**src/rtl/cnt_pkg.sv**
```systemverilog
// Shared constants for the multi-channel counter slice.
// Overflow policy selectors used by count_chan and multi_count_sum.
package cnt_pkg;

  localparam int MODE_WRAP = 0;
  localparam int MODE_SAT  = 1;

endpackage

```
**src/rtl/count_chan.sv**
```systemverilog
// Single counter channel: clr > load > en priority,
// wrap or saturate on overflow, one-cycle ovf pulse.
module count_chan
  import cnt_pkg::*;
#(
  parameter int WIDTH = 8,
  parameter int MODE  = MODE_WRAP
) (
  input  logic             clk,
  input  logic             reset_n,
  input  logic             clr,
  input  logic             load,
  input  logic [WIDTH-1:0] load_val,
  input  logic             en,
  input  logic [WIDTH-1:0] step,
  output logic [WIDTH-1:0] cnt,
  output logic             ovf
);

  logic [WIDTH:0] sum;
  logic           carry;

  assign sum   = {1'b0, cnt} + {1'b0, step};
  assign carry = sum[WIDTH];

  always_ff @(posedge clk or negedge reset_n) begin
    if (!reset_n) begin
      cnt <= '0;
      ovf <= 1'b0;
    end else begin
      ovf <= 1'b0;
      priority case (1'b1)
        clr:  cnt <= '0;
        load: cnt <= load_val;
        en: begin
          ovf <= carry;
          if (MODE == MODE_SAT && carry)
            cnt <= '1;
          else
            cnt <= sum[WIDTH-1:0];
        end
        default: cnt <= cnt;
      endcase
    end
  end

endmodule

```
**src/rtl/multi_count_sum.sv**
```systemverilog
// Bank of CHANNELS counters with a registered full-width sum.
// q lags cnt by one edge; q_valid marks the first edge out of reset.
module multi_count_sum
  import cnt_pkg::*;
#(
  parameter int WIDTH    = 8,
  parameter int CHANNELS = 2,
  parameter int MODE     = MODE_WRAP,
  localparam int SUMW    = WIDTH + $clog2(CHANNELS)
) (
  input  logic                      clk,
  input  logic                      reset_n,
  input  logic                      clr,
  input  logic [CHANNELS-1:0]       load,
  input  logic [WIDTH-1:0]          load_val,
  input  logic [CHANNELS-1:0]       en,
  input  logic [WIDTH-1:0]          step,
  output logic [CHANNELS*WIDTH-1:0] cnt,
  output logic [SUMW-1:0]           q,
  output logic                      q_valid,
  output logic [CHANNELS-1:0]       ovf
);

  logic [SUMW-1:0] sum;

  for (genvar i = 0; i < CHANNELS; i++) begin : g_chan
    count_chan #(
      .WIDTH (WIDTH),
      .MODE  (MODE)
    ) u_chan (
      .clk      (clk),
      .reset_n  (reset_n),
      .clr      (clr),
      .load     (load[i]),
      .load_val (load_val),
      .en       (en[i]),
      .step     (step),
      .cnt      (cnt[i*WIDTH +: WIDTH]),
      .ovf      (ovf[i])
    );
  end

  always_comb begin
    sum = '0;
    for (int i = 0; i < CHANNELS; i++)
      sum = sum + SUMW'(cnt[i*WIDTH +: WIDTH]);
  end

  always_ff @(posedge clk or negedge reset_n) begin
    if (!reset_n) begin
      q       <= '0;
      q_valid <= 1'b0;
    end else begin
      q       <= sum;
      q_valid <= 1'b1;
    end
  end

endmodule

```
**config.mk**
```make
export PLATFORM = ihp-sg13g2
export DESIGN_NAME = multi_count_sum
export DESIGN_NICKNAME = d
export VERILOG_FILES = /design/src/rtl/cnt_pkg.sv /design/src/rtl/count_chan.sv /design/src/rtl/multi_count_sum.sv
export SDC_FILE = /design/constraint.sdc
export NUM_CORES = 1
export LEC_CHECK = 0
export BUFFER_PORTS_ARGS = -buffer_cell sg13g2_buf_2
export CORE_MARGIN = 35
export CORE_UTILIZATION = 45
export DETAILED_ROUTE_END_ITERATION = 8
export GPL_TIMING_DRIVEN = 0
export PLACE_DENSITY = 0.7
export RECOVER_POWER = 25
export SYNTH_ARGS = -nofsm -noshare
export SYNTH_HDL_FRONTEND = slang
export SYNTH_HIERARCHICAL = 1
export SYNTH_SLANG_ARGS = --single-unit
```
**constraint.sdc**
```tcl
create_clock -name clk -period 2.8 [get_ports clk]
set_input_delay 0 -clock clk [delete_from_list [all_inputs] [get_ports clk]]
set_output_delay 0 -clock clk [all_outputs]
set_load 0.02 [all_outputs]
```
# [Word-level counts from Yosys, hierarchy flattened]
# Cells that the tools add are included.
[op_classes] muxes=12 n_addsub=3 n_reduce_logical=2
[ops] op="2-to-1 mux 8 bit" n=6
[ops] op="adder 8 x 8 -> 9 bit" n=3
[ops] op="2-to-1 mux 1 bit" n=6
[ops] op="nonzero test 3 bit" n=2
[totals] ff_bits=28 word_cells=23

# [Logic depth before layout (Yosys ltp)]
# Gate-level depths: netlist of the first run.
[logic_depth] ltp_word=4 ltp_mapped=7 ltp_nobuf=7

# [By module]
# Netlist of the first run, hierarchy kept.
[by_module_without_submodules] mod="count_chan" seq_area_each_um2=440.9 area_per_inst_um2=1373.4 cells_each=105 instances=2
[by_module_without_submodules] mod="multi_count_sum" seq_area_each_um2=489.9 area_per_inst_um2=1050.5 cells_each=64 instances=1

# [Worst setup path before layout of the first run]
# Ideal clock, no wire load.
[synth_path] path_type="reg2reg" start="register g_chan[0].u_chan.cnt[0]" end="register g_chan[0].u_chan.cnt[7]" arrival_time_ns=1.274 path_stages_with_launch=8 path_slack_ns=1.402 synth_period_minus_slack_ns=1.398 path_cell_list="dfrbpq_1 > nand3_1 > a221oi_1 > or2_1 > a221oi_1 > nor3_2 > a21oi_1 > or4_1"
[synth_between] elab_chain_len=4
[synth_rtl] element="from (decl)" line="count_chan.sv:16" rtl="output logic [WIDTH-1:0] cnt,"
[synth_rtl] element="from (signal assigned)" line="count_chan.sv:34" rtl="load: cnt <= load_val;"
[synth_rtl] element="from (signal assigned)" line="count_chan.sv:40" rtl="cnt <= sum[WIDTH-1:0];"
[synth_rtl] element="from (signal assigned)" line="count_chan.sv:42" rtl="default: cnt <= cnt;"
[synth_rtl] element="adder 8 x 8 -> 9 bit" line="count_chan.sv:23" rtl="assign sum = {1'b0, cnt} + {1'b0, step};"
[synth_rtl] element="2-to-1 mux 8 bit (3 in a row)" line="count_chan.sv:32" rtl="priority case (1'b1)"
# No other way between the ends. The select of a mux whose other input is x is not followed.
# A chain may end at the register's enable or synchronous reset.

# [Final worst setup path of the first run]
[layout_path] start="register g_chan[0].u_chan.cnt[2]" end="register g_chan[0].u_chan.cnt[4]"
# Same word-level chain as after synthesis.

==> results of run 1 <==
[Yosys cell counts]
| cell | number | share of area (%) |
|---|---|---|
| a21oi_1 | 28 | 6.7 |
| a21o_1 | 4 | 1.3 |
| xor2_1 | 13 | 5.0 |
| tiehi | 1 | 0.19 |
| a22oi_1 | 6 | 1.7 |
| and3_1 | 4 | 1.3 |
| o21ai_1 | 18 | 4.3 |
| buf_1 | 6 | 1.1 |
| mux2_1 | 2 | 0.96 |
| nand2_1 | 26 | 5.0 |
| buf_4 | 2 | 0.76 |
| nor4_2 | 1 | 0.57 |
| inv_1 | 11 | 1.6 |
| nand4_1 | 2 | 0.57 |
| or4_1 | 2 | 0.76 |
| nor2_1 | 37 | 7.1 |
| or2_1 | 14 | 3.3 |
| dfrbpq_1 | 28 | 36 |
| or3_1 | 1 | 0.33 |
| nor4_1 | 3 | 0.86 |
| nand3_1 | 5 | 1.2 |
| or2_2 | 1 | 0.29 |
| nor3_1 | 7 | 1.7 |
| nor3_2 | 2 | 0.86 |
| and4_1 | 4 | 1.5 |
| xnor2_1 | 22 | 8.4 |
| nor2b_1 | 2 | 0.48 |
| nand2b_1 | 12 | 2.9 |
| a221oi_1 | 5 | 1.9 |
| and2_1 | 5 | 1.2 |
[metrics by stage]
| stage | instance area [um^2] | power [mW] | cells |
|---|---|---|---|
| final | 4560 | 1.05 | 355 |
| after global placement | 4220 | 0.881 | 321 |
| after detailed placement | 4390 | 0.898 | 344 |
| after global routing | 4560 | 1.10 | 355 |
| after floorplan | 3800 | 0.795 | 274 |
| after CTS | 4560 | 1.05 | 355 |
[power by group through the flow]
stage / registers (mW) / logic (mW) / clock network (mW)
2_1_floorplan: 0.667 / 0.128 / 0
4_1_cts: 0.628 / 0.270 / 0.157
3_3_place_gp: 0.644 / 0.237 / 0
6_report: 0.627 / 0.266 / 0.152
3_5_place_dp: 0.635 / 0.262 / 0
5_1_grt: 0.631 / 0.295 / 0.170
[worst register-to-register path, stage by stage (launching register included)]
cell and delay (ns):
dfrbpq_1 0.23, buf_1 0.19, a21oi_1 0.11, a221oi_1 0.23, o21ai_1 0.16, or2_1 0.16
nand3_1 0.06, mux2_1 0.17, a21oi_1 0.08, dlygate4sd3_1 0.37
[logic make-up (layout without fill, tap and decap cells)]
| family | count (synthesis) | in the layout | synth area share (%) |
|---|---|---|---|
| AOI/OAI and AO/OA | 61 | 61 | 16.0 |
| muxes | 2 | 2 | 0.956 |
| DFF | 28 | 28 | 36.1 |
| buffers and inverters | 19 | 100 | 3.49 |
| and+or+nand+nor | 128 | 128 | 29.9 |
| other | 1 | 1 | 0.191 |
| xor gates and xnor gates | 35 | 35 | 13.4 |
[state kept, by name, indices dropped and copies added (netlist names)]
| signal | flops |
|---|---|
| g_chan.u_chan/cnt | 16 |
| g_chan.u_chan/ovf | 2 |
| q | 9 |
| q_valid | 1 |
[layer usage]
layer / vias to the layer above / wire, um / global-route usage, %
Metal5: - / 0 / 0
Metal4: 0 / 302 / 0
Metal3: 61 / 3600 / 6.68
Metal2: 906 / 5000 / 11.9
Metal1: 1119 / - / -
[final cells by class]
| type | instances | area, um^2 |
|---|---|---|
| Buffer | 8 | 72.6 |
| Clock buffer | 5 | 72.6 |
| Fill cell | 448 | 3410 |
| Inverter | 11 | 59.9 |
| Multi-Input combinational cell | 226 | 2290 |
| Sequential cell | 28 | 1370 |
| Tie cell | 1 | 7.26 |
| Timing Repair Buffer | 76 | 691 |
[how the worst max path moves through the flow]
stage                                         from                                  end  depth (start not counted)
5_1_grt        g_chan[0].u_chan/cnt[2]$_DFFE_PN0P_  g_chan[0].u_chan/cnt[4]$_DFFE_PN0P_                          9
6_report       g_chan[0].u_chan/cnt[2]$_DFFE_PN0P_  g_chan[0].u_chan/cnt[4]$_DFFE_PN0P_                          9
2_1_floorplan  g_chan[0].u_chan/cnt[0]$_DFFE_PN0P_  g_chan[0].u_chan/cnt[7]$_DFFE_PN0P_                          7
4_1_cts        g_chan[0].u_chan/cnt[2]$_DFFE_PN0P_  g_chan[0].u_chan/cnt[4]$_DFFE_PN0P_                          9
3_3_place_gp   g_chan[0].u_chan/cnt[0]$_DFFE_PN0P_  g_chan[0].u_chan/cnt[7]$_DFFE_PN0P_                          7
3_5_place_dp   g_chan[0].u_chan/cnt[2]$_DFFE_PN0P_  g_chan[0].u_chan/cnt[7]$_DFFE_PN0P_                          8
==> qor.yml, run 1 <==
drt_wl_total_um: 8900
cts_sinks: 28
hpwlAfterDp_um: 7200
drc: 0
die-area_um2: 26200
ff2ff_setup_slack_ns: 0.94
peakVddDrop_mv: 2.02
htreeDepth: 2
power_density_nw_per_um2: 229
cts_setup_buffers: 0
final_cell_mix: "buf_2 (47), nor2_1 (37), buf_1 (29), a21oi_1 (28), dfrbpq_1 (28)"
grt.total_usage_pct: 4.50
tapCellCount: 0
syn_area_um2: 3800
via_per_inst: 5.88
rr_startpoint: "g_chan[0].u_chan/cnt[2]$_DFFE_PN0P_"
dieHeight_um: 162
fin_util_pct: 57.2
min_path_type: "primary input to flip-flop"
start_util_pct: 47.6
report.final.slew_viol_count: 0
initialDrtViolationCount: 178
timing.rr.end: "g_chan[0].u_chan/cnt[4]$_DFFE_PN0P_"
wire_per_inst_um: 25.1
io_buffers: 47
fin_crit_ns: 1.86
holdBufCountCts: 6
start_kind: "flip-flop"
dpl_worst_slack_ns: 1.24
clock_path_buffers: 2
min_path_cells: 4
grt_pass1_vias: 2034
p_clk_share_pct: 14.6
ys_seq_elements: 28
crit_path_top_delay_cell: "dlygate4sd3_1"
tns_ns: 0
hold_ws_ns: 0.0447
grt_overflow: 0
syn_inst: 274
grt_pass1_wl_um: 13300
min_to: "g_chan[0].u_chan/cnt[2]$_DFFE_PN0P_"
setup_slack_ns: 0.940
netSwitchingFraction_pct: 25.0
root_buffer: "buf_4"
drive_gt1_share_pct: 16.3
syn_area_per_cell_um2: 13.9
cp.required_ns: 2.88
cts_buffers: 5
cts_resized: 0
p_seq_share_pct: 60.0
gp_congestion: 0.493
rsz0062_at_grt: "no"
synth_seq_area_share_pct: 36.1
cp_cell_sequence: "buf_1 > a21oi_1 > a221oi_1 > o21ai_1 > or2_1 > nand3_1 > mux2_1 > a21oi_1 > dlygate4sd3_1"
postRouteAntennaNets: 0
leakagePower_nw: 236
cts.reportedPaths.clkPinSlew_ns: 0.05
timing.fmax_mhz: 538
setup_viol: 0
crit_arrival_ns: 1.94
worst_clock_skew_ns: 0.00711
drv_fanout: 0
slew-limit-headroom_pct: 90.4
syn_to_final_growth_pct: 20.1
combPwrFrac_pct: 25.4
dr.pass1.iters: 4
crit_type: "flip-flop to flip-flop"
path_max_fanout: 8
finalCritPeriodShare_pct: 66.4
grt_max_degree: 9
hold_path.startpoint: "load_val[2]"
cts_tree: "done"
nNetsFinal: 380
clk_latency_ns: 0.20
worst_slew_pin_slew_ns: 0.241
final_common_cell: "buf_2"
via_count: 2086
critPathTopFamily: "compound AO/OA/AOI/OAI gates"
critPathBufInv: 2
max_cap_viol_count: 0
synth_warnings: 5
antenna_cells: 0
die_w_um: 162
synth_nets: 297
switchingPower_mw: 0.262
p_int_mw: 0.783
reg2reg_depth: 9
max_stage_delay_ns: 0.37
status: "finished clean"
coreArea_um2: 7970
end_kind: "flip-flop"
synth.distinct_cells: 30
hold_viol_final: 0
ios: 51
path_common_cell: "a21oi_1"
antenna_found_initial: 0
rows: 23
Note: power is estimated with default switching activity, not from simulation.
==> inputs of run 2 (changes only) <==
--- a/config.mk
+++ b/config.mk
@@ -5,12 +5,13 @@
 export SDC_FILE = /design/constraint.sdc
 export NUM_CORES = 1
 export LEC_CHECK = 0
+export ABC_AREA = 1
 export BUFFER_PORTS_ARGS = -buffer_cell sg13g2_buf_2
 export CORE_MARGIN = 35
 export CORE_UTILIZATION = 45
 export DETAILED_ROUTE_END_ITERATION = 8
 export GPL_TIMING_DRIVEN = 0
-export PLACE_DENSITY = 0.7
+export PLACE_DENSITY = 0.74
 export RECOVER_POWER = 25
 export SYNTH_ARGS = -nofsm -noshare
 export SYNTH_HDL_FRONTEND = slang
==> constraint.sdc (replaced) <==
create_clock -name clk -period 1.7 [get_ports clk]
set_input_delay 0 -clock clk [delete_from_list [all_inputs] [get_ports clk]]
set_output_delay 0 -clock clk [all_outputs]
set_load 0.02 [all_outputs]
==> run 2 against run 1 <==
Net effect: cell count is 13% lower; largest power group unchanged; die area is 5.4% lower; design area is 11% lower; worst setup slack worse by 0.61 ns; hold slack worse by 0.034 ns; sequential share of layout area is 3.8 points higher; largest cell class unchanged; critical endpoint is now g_chan[1].u_chan/cnt[7]$_DFFE_PN0P_; critical path depth is 8 higher; synthesized cell count is 11% lower; combinational power is 96% higher; maximum frequency is 36% higher; sequential power is 74% higher.
==> qor.yml, run 2 <==
crit_arrival_ns: 1.46  # -0.48 ns
start_kind: "flip-flop"
synth_seq_area_share_pct: 39.9  # +3.8 points
placed_cell_area_um2: 3940  # -10%
setup_viol: 0  # unchanged
syn_inst: 245  # -11%
worst_slew_pin_slew_ns: 0.402  # +0.161 ns
die_w_um: 157  # -2.7%
drv_fanout: 0  # unchanged
final_cells: 309  # -13%
cp_cell_sequence: "nand2_2 > o21ai_1 > nand2_1 > nand2_2 > nand2_2 > nand2_2 > nand2_2 > nand2_2 > nand2_2 > nand2_2 > nand2_2 > nand2_2 > nand2_2 > nand2_2 > nand2_2 > nand2_2 > nand2_2"
finalCritPeriodShare_pct: 80.7  # +14 points
antenna_found_initial: 0  # unchanged
largestRegisters: "g_chan.u_chan/cnt x16, q x9, g_chan.u_chan/ovf x2"
max_stage_delay_ns: 0.28  # -0.09 ns
cts_buffers: 5  # unchanged
ios: 51  # unchanged
clk_latency_ns: 0.20  # about the same
total_power_mw: 1.86  # +78%
yosys-top-cells-area: "dfrbpq_1 (40%), nand2_2 (13%), xor2_1 (10%), nand2_1 (8.9%), xnor2_1 (5.5%)"
coreArea_um2: 7260  # -8.9%
cts_tree: "done"
slew-limit-headroom_pct: 84.0  # -6.4 points
peakVddDrop_mv: 2.45  # +21%
leakagePower_nw: 218  # -7.5%
antenna_cells: 0  # unchanged
gp_congestion: 0.515  # +4.5%
drive_gt1_share_pct: 31.7  # +15 points
via_count: 1641  # -21%
largest_register: "g_chan.u_chan/cnt"
crit_path_top_delay_cell: "dfrbpq_1"
ys_seq_elements: 28  # unchanged
cts_resized: 0  # unchanged
hold_viol_final: 0  # unchanged
final_cell_mix: "buf_2 (48), nand2_1 (42), nand2_2 (40), dfrbpq_1 (28), xor2_1 (24)"
drt_wl_total_um: 7690  # -14%
report.final.slew_viol_count: 0  # unchanged
worst_clock_skew_ns: 0.00316  # -0.00395 ns
syn_area_um2: 3440  # -9.4%
final_area_um2: 4050  # -11%
placed_cells: 302  # -12%
path_common_cell: "nand2_2"
start_util_pct: 47.4  # -0.29 points
initialDrtViolationCount: 82  # -54%
io_buffers: 48  # +2.1%
cp.required_ns: 1.79  # -1.09 ns
htreeDepth: 2  # unchanged
status: "finished clean"
grt_pass1_wl_um: 11100  # -17%
synth_warnings: 5  # unchanged
drc: 0  # unchanged
min_path_type: "primary input to flip-flop"
tapCellCount: 0  # unchanged
final_common_cell: "buf_2"
largest_reg_flops: 16  # unchanged
synth_nets: 268  # -9.8%
timing.fmax_mhz: 729  # +36%
cts_sinks: 28  # unchanged
yosys.area.top_type: "dfrbpq_1"
syn_to_final_growth_pct: 17.6
crit_type: "flip-flop to flip-flop"
synth.distinct_cells: 17  # -43%
fin_crit_ns: 1.37  # -0.488 ns
grt_pass1_vias: 1610  # -21%
nNetsFinal: 334  # -12%
yosysTopAreaCellShare_pct: 39.9  # +3.8 points
postRouteAntennaNets: 0  # unchanged
hpwlAfterDp_um: 6190  # -14%
synthFlopType: "dfrbpq_1"
dieHeight_um: 157  # -2.7%
rsz0062_at_grt: "no"
cts.reportedPaths.clkPinSlew_ns: 0.05  # about the same
end_kind: "flip-flop"
dr.pass1.iters: 4  # unchanged
synth.most_common_cell: "nand2_1"
grt.total_usage_pct: 4.14  # -0.36 points
synthTopCellsByCount: "nand2_1 (42), nand2_2 (40), dfrbpq_1 (28)"
rows: 22  # -4.3%
syn_area_per_cell_um2: 14.0  # +1.3%
wire_per_inst_um: 24.9  # -0.74%
die-area_um2: 24800  # -5.4%
grt_overflow: 0  # unchanged
path_max_fanout: 6  # -2
power_density_nw_per_um2: 460  # +100%
max_cap_viol_count: 0  # unchanged
via_per_inst: 5.31  # -9.6%
root_buffer: "buf_4"
grt_max_degree: 9  # unchanged
clock_path_buffers: 2  # unchanged
tns_ns: 0  # unchanged
## run 2: layout make-up
cell class	count	area [um^2]
plain buffers	2	14.5
tie cells	1	7.26
repair buffers	59	533
inverters	25	140
clock buffers	5	72.6
flip-flops and latches	28	1370
fillers	434	3220
multi-input cells	189	1910
## run 2: routing by layer
metal	up-vias	routed length (um)	GRT usage, %
Metal4	3	87	0
Metal5	-	28	0
Metal1	916	-	-
Metal3	21	3400	6.89
Metal2	701	4180	10.0
## run 2: final timing paths
kind / startpoint / to / slack [ns] / cells after the start
max: g_chan[1].u_chan/cnt[0]$_DFFE_PN0P_ / g_chan[1].u_chan/cnt[7]$_DFFE_PN0P_ / 0.33 / 17
min: step[7] / g_chan[1].u_chan/ovf$_DFF_PN0_ / 0.01 / 3
max reg2reg: g_chan[1].u_chan/cnt[0]$_DFFE_PN0P_ / g_chan[1].u_chan/cnt[7]$_DFFE_PN0P_ / 0.33 / 17
min reg2reg: g_chan[0].u_chan/cnt[0]$_DFFE_PN0P_ / q[0]$_DFF_PN0_ / 0.35 / 1
max in group asynchronous: reset_n / g_chan[0].u_chan/cnt[2]$_DFFE_PN0P_ / 1.29 / 3
min in group asynchronous: reset_n / q[7]$_DFF_PN0_ / 0.32 / 3
## run 2: worst max-delay path: cells and delay by family, from the launching register on
kind | cells | cell delay (ns)
flip-flops | 1 | 0.28
AO/OA/AOI/OAI | 1 | 0.14
AND/OR/NAND/NOR | 16 | 0.87
## run 2: logic make-up after synthesis
logic type             count (synthesis)  share of synthesized area [%]
buffers and inverters                 27                           4.48
flip-flops                            28                           39.9
AND/OR/NAND/NOR                      131                           34.3
XOR/XNOR                              37                           15.6
other                                  1                          0.211
AO/OA/AOI/OAI                         21                           5.54
## run 2: repair_timing
item	CTS	global route
hold buffers	2	0
endpoints found under the hold margin	2	0
setup buffers	0	0
## run 2: per-stage QoR
step	hold WS, ns	worst slack (ns)	util (%)
global placement	0.167	0.377	53.3
detailed placement	0.172	0.335	54.2
floorplan	0.0915	0.436	-
global route	0.00537	0.213	55.7
CTS	0.00270	0.317	55.7
finish	0.0107	0.328	55.7
## run 2: power by group
part           total, mW  switching, mW  internal [mW]
sequential          1.09         0.0585           1.03
combinational      0.522          0.299          0.223
clock              0.249          0.140          0.109
total               1.86          0.498           1.36
==> inputs of run 3 (changes only) <==
--- a/config.mk
+++ b/config.mk
@@ -5,13 +5,13 @@
 export SDC_FILE = /design/constraint.sdc
 export NUM_CORES = 1
 export LEC_CHECK = 0
-export ABC_AREA = 1
+export ABC_AREA = 0
 export BUFFER_PORTS_ARGS = -buffer_cell sg13g2_buf_2
 export CORE_MARGIN = 35
 export CORE_UTILIZATION = 45
 export DETAILED_ROUTE_END_ITERATION = 8
 export GPL_TIMING_DRIVEN = 0
-export PLACE_DENSITY = 0.74
+export PLACE_DENSITY = 0.73
 export RECOVER_POWER = 25
 export SYNTH_ARGS = -nofsm -noshare
 export SYNTH_HDL_FRONTEND = slang
==> constraint.sdc (replaced) <==
create_clock -name clk -period 1.1 [get_ports clk]
set_input_delay 0 -clock clk [delete_from_list [all_inputs] [get_ports clk]]
set_output_delay 0 -clock clk [all_outputs]
set_load 0.02 [all_outputs]
==> run 3 against run 2 <==
Net effect: the flow now finishes with violations (setup timing); non-clock buffer count up 53; critical path depth down 9; design area up 22%; critical path type unchanged; hold slack better by 0.030 ns; die area up 5.7%; largest power group unchanged; routed wire length up 24%; clock skew up 0.0049 ns; power up 49%; worst setup slack worse by 0.56 ns; global-route usage up 0.60 points; first-iteration DRC count up 82%.
==> qor.yml, run 3 (synthesis results as in run 1) <==
max_cap_viol_count: 0  # unchanged
coreArea_um2: 7970  # +9.7%
htreeDepth: 2  # unchanged
crit_arrival_ns: 1.43  # -0.03 ns
final_area_um2: 4930  # +22%
rsz0062_at_grt: "yes"
min_path_cells: 4  # +1
rows: 23  # +4.5%
clk_latency_ns: 0.20  # about the same
cp_cell_sequence: "nand3_1 > a221oi_1 > or2_1 > a221oi_1 > nor3_2 > buf_1 > a21oi_1 > or4_1"
tns_ns: -2.79  # -2.79 ns
wire_per_inst_um: 24.6  # -1.0%
start_kind: "flip-flop"
tapCellCount: 0  # unchanged
grt_pass1_wl_um: 14200  # +29%
finalCritPeriodShare_pct: 121  # +41 points
grt_overflow: 0  # unchanged
largest_reg_flops: 16  # unchanged
fin_crit_ns: 1.34  # -0.0359 ns
cts_tree: "done"
max_stage_delay_ns: 0.21  # -0.07 ns
largest_register: "g_chan.u_chan/cnt"
placed_cell_area_um2: 4400  # +12%
fin_util_pct: 61.8  # +6.1 points
setup_viol: 17  # +17
postRouteAntennaNets: 0  # unchanged
reg2reg_depth: 8  # -9
via_per_inst: 5.90  # +11%
min_path_type: "primary input to flip-flop"
cts_sinks: 28  # unchanged
violations: "setup timing"
dieHeight_um: 162  # +2.8%
grt_max_degree: 9  # unchanged
timing.fmax_mhz: 749  # +2.7%
ios: 51  # unchanged
root_buffer: "buf_4"
initialDrtViolationCount: 149  # +82%
placed_cells: 344  # +14%
antenna_found_initial: 0  # unchanged
leakagePower_nw: 218  # -0.42%
grt_pass1_vias: 2180  # +35%
nNetsFinal: 410  # +23%
worst_clock_skew_ns: 0.00804  # +0.00488 ns
report.final.slew_viol_count: 0  # unchanged
path_max_fanout: 5  # -1
clock_path_buffers: 2  # unchanged
syn_to_final_growth_pct: 29.7
cts.reportedPaths.clkPinSlew_ns: 0.06  # about the same
worst_slew_pin_slew_ns: 0.247  # -0.155 ns
crit_type: "flip-flop to flip-flop"
crit_path_top_delay_cell: "dfrbpq_2"
end_kind: "flip-flop"
grt.total_usage_pct: 4.74  # +0.60 points
start_util_pct: 47.6  # +0.29 points
via_count: 2291  # +40%
die-area_um2: 26200  # +5.7%
path_common_cell: "a221oi_1"
drv_fanout: 0  # unchanged
peakVddDrop_mv: 7.19  # +190%
final_common_cell: "buf_2"
final_cell_mix: "buf_2 (56), buf_1 (52), nor2_1 (33), nand2_1 (24)"
hpwlAfterDp_um: 7100  # +15%
die_w_um: 162  # +2.8%
io_buffers: 47  # -2.1%
power_density_nw_per_um2: 563  # +22%
antenna_cells: 0  # unchanged
cts_buffers: 5  # unchanged
setup_slack_ns: -0.236  # -0.564 ns
drc: 0  # unchanged
slew-limit-headroom_pct: 90.2  # +6.2 points
drt_wl_total_um: 9560  # +24%
largestRegisters: "g_chan.u_chan/cnt x16, q x9, g_chan.u_chan/ovf x2"
drive_gt1_share_pct: 23.7  # -8.0 points
gp_congestion: 0.488  # -5.4%
ff2ff_setup_slack_ns: -0.24  # -0.56 ns
final_cells: 388  # +26%
cp.required_ns: 1.19  # -0.60 ns
dr.pass1.iters: 4  # unchanged
hold_viol_final: 0  # unchanged
status: "complete, but fails checks"
-- run 3: final cells by class --
class / instances / area, um^2
timing repair buffer: 106 / 931
fill: 425 / 3040
buffer: 8 / 72.6
sequential: 28 / 1380
clock buffer: 8 / 94.3
inverter: 11 / 59.9
multi-input combinational: 226 / 2380
tie: 1 / 7.26
-- run 3: path summary, 6_finish.rpt --
kind,from,to
setup / recovery,g_chan[1].u_chan/cnt[1]$_DFFE_PN0P_,g_chan[1].u_chan/cnt[7]$_DFFE_PN0P_
min in group asynchronous,reset_n,q[3]$_DFF_PN0_
max in group asynchronous,reset_n,q[1]$_DFF_PN0_
setup reg to reg,g_chan[1].u_chan/cnt[1]$_DFFE_PN0P_,g_chan[1].u_chan/cnt[7]$_DFFE_PN0P_
hold / removal,load_val[2],g_chan[0].u_chan/cnt[2]$_DFFE_PN0P_
hold reg to reg,g_chan[1].u_chan/cnt[0]$_DFFE_PN0P_,q[0]$_DFF_PN0_
-- run 3: critical path, delay by kind of cell, from the launching register on --
family          cells  cell delay (ns)
buf+inv             1             0.11
compound gates      3             0.32
simple gates        4             0.57
flops               1             0.21
-- run 3: layer usage --
layer	part of all wire (%)	vias up	routed length, um	global-route usage, %
Metal1	-	1180	-	-
Metal3	39	85	3760	6.78
Metal2	55	1026	5240	12.7
Metal4	5.9	0	563	0.151
Metal5	0	-	0	0
-- run 3: stage by stage --
step	hold slack [ns]	power, mW	setup WS, ns
after global routing	0.0405	2.91	-0.324
after detailed placement	0.149	2.29	-0.447
after global placement	0.177	2.25	-0.314
after floorplan	0.0970	2.03	-0.212
final	0.0412	2.77	-0.236
after CTS	0.0363	2.77	-0.201
-- run 3: what timing repair did --
| action | in CTS | in global routing |
|---|---|---|
| setup buffers | 30 | 5 |
| pin swaps | 30 | 25 |
| resized for setup | 15 | 20 |
| setup endpoints to repair | 17 | 21 |
| endpoints found under the hold margin | 7 | 0 |
| hold buffers | 5 | 0 |
-- run 3: where the power goes --
| group | total, mW | switching, mW | internal, mW |
|---|---|---|---|
| Clock | 0.435 | 0.236 | 0.199 |
| Combinational | 0.740 | 0.412 | 0.329 |
| Sequential | 1.60 | 0.0658 | 1.53 |
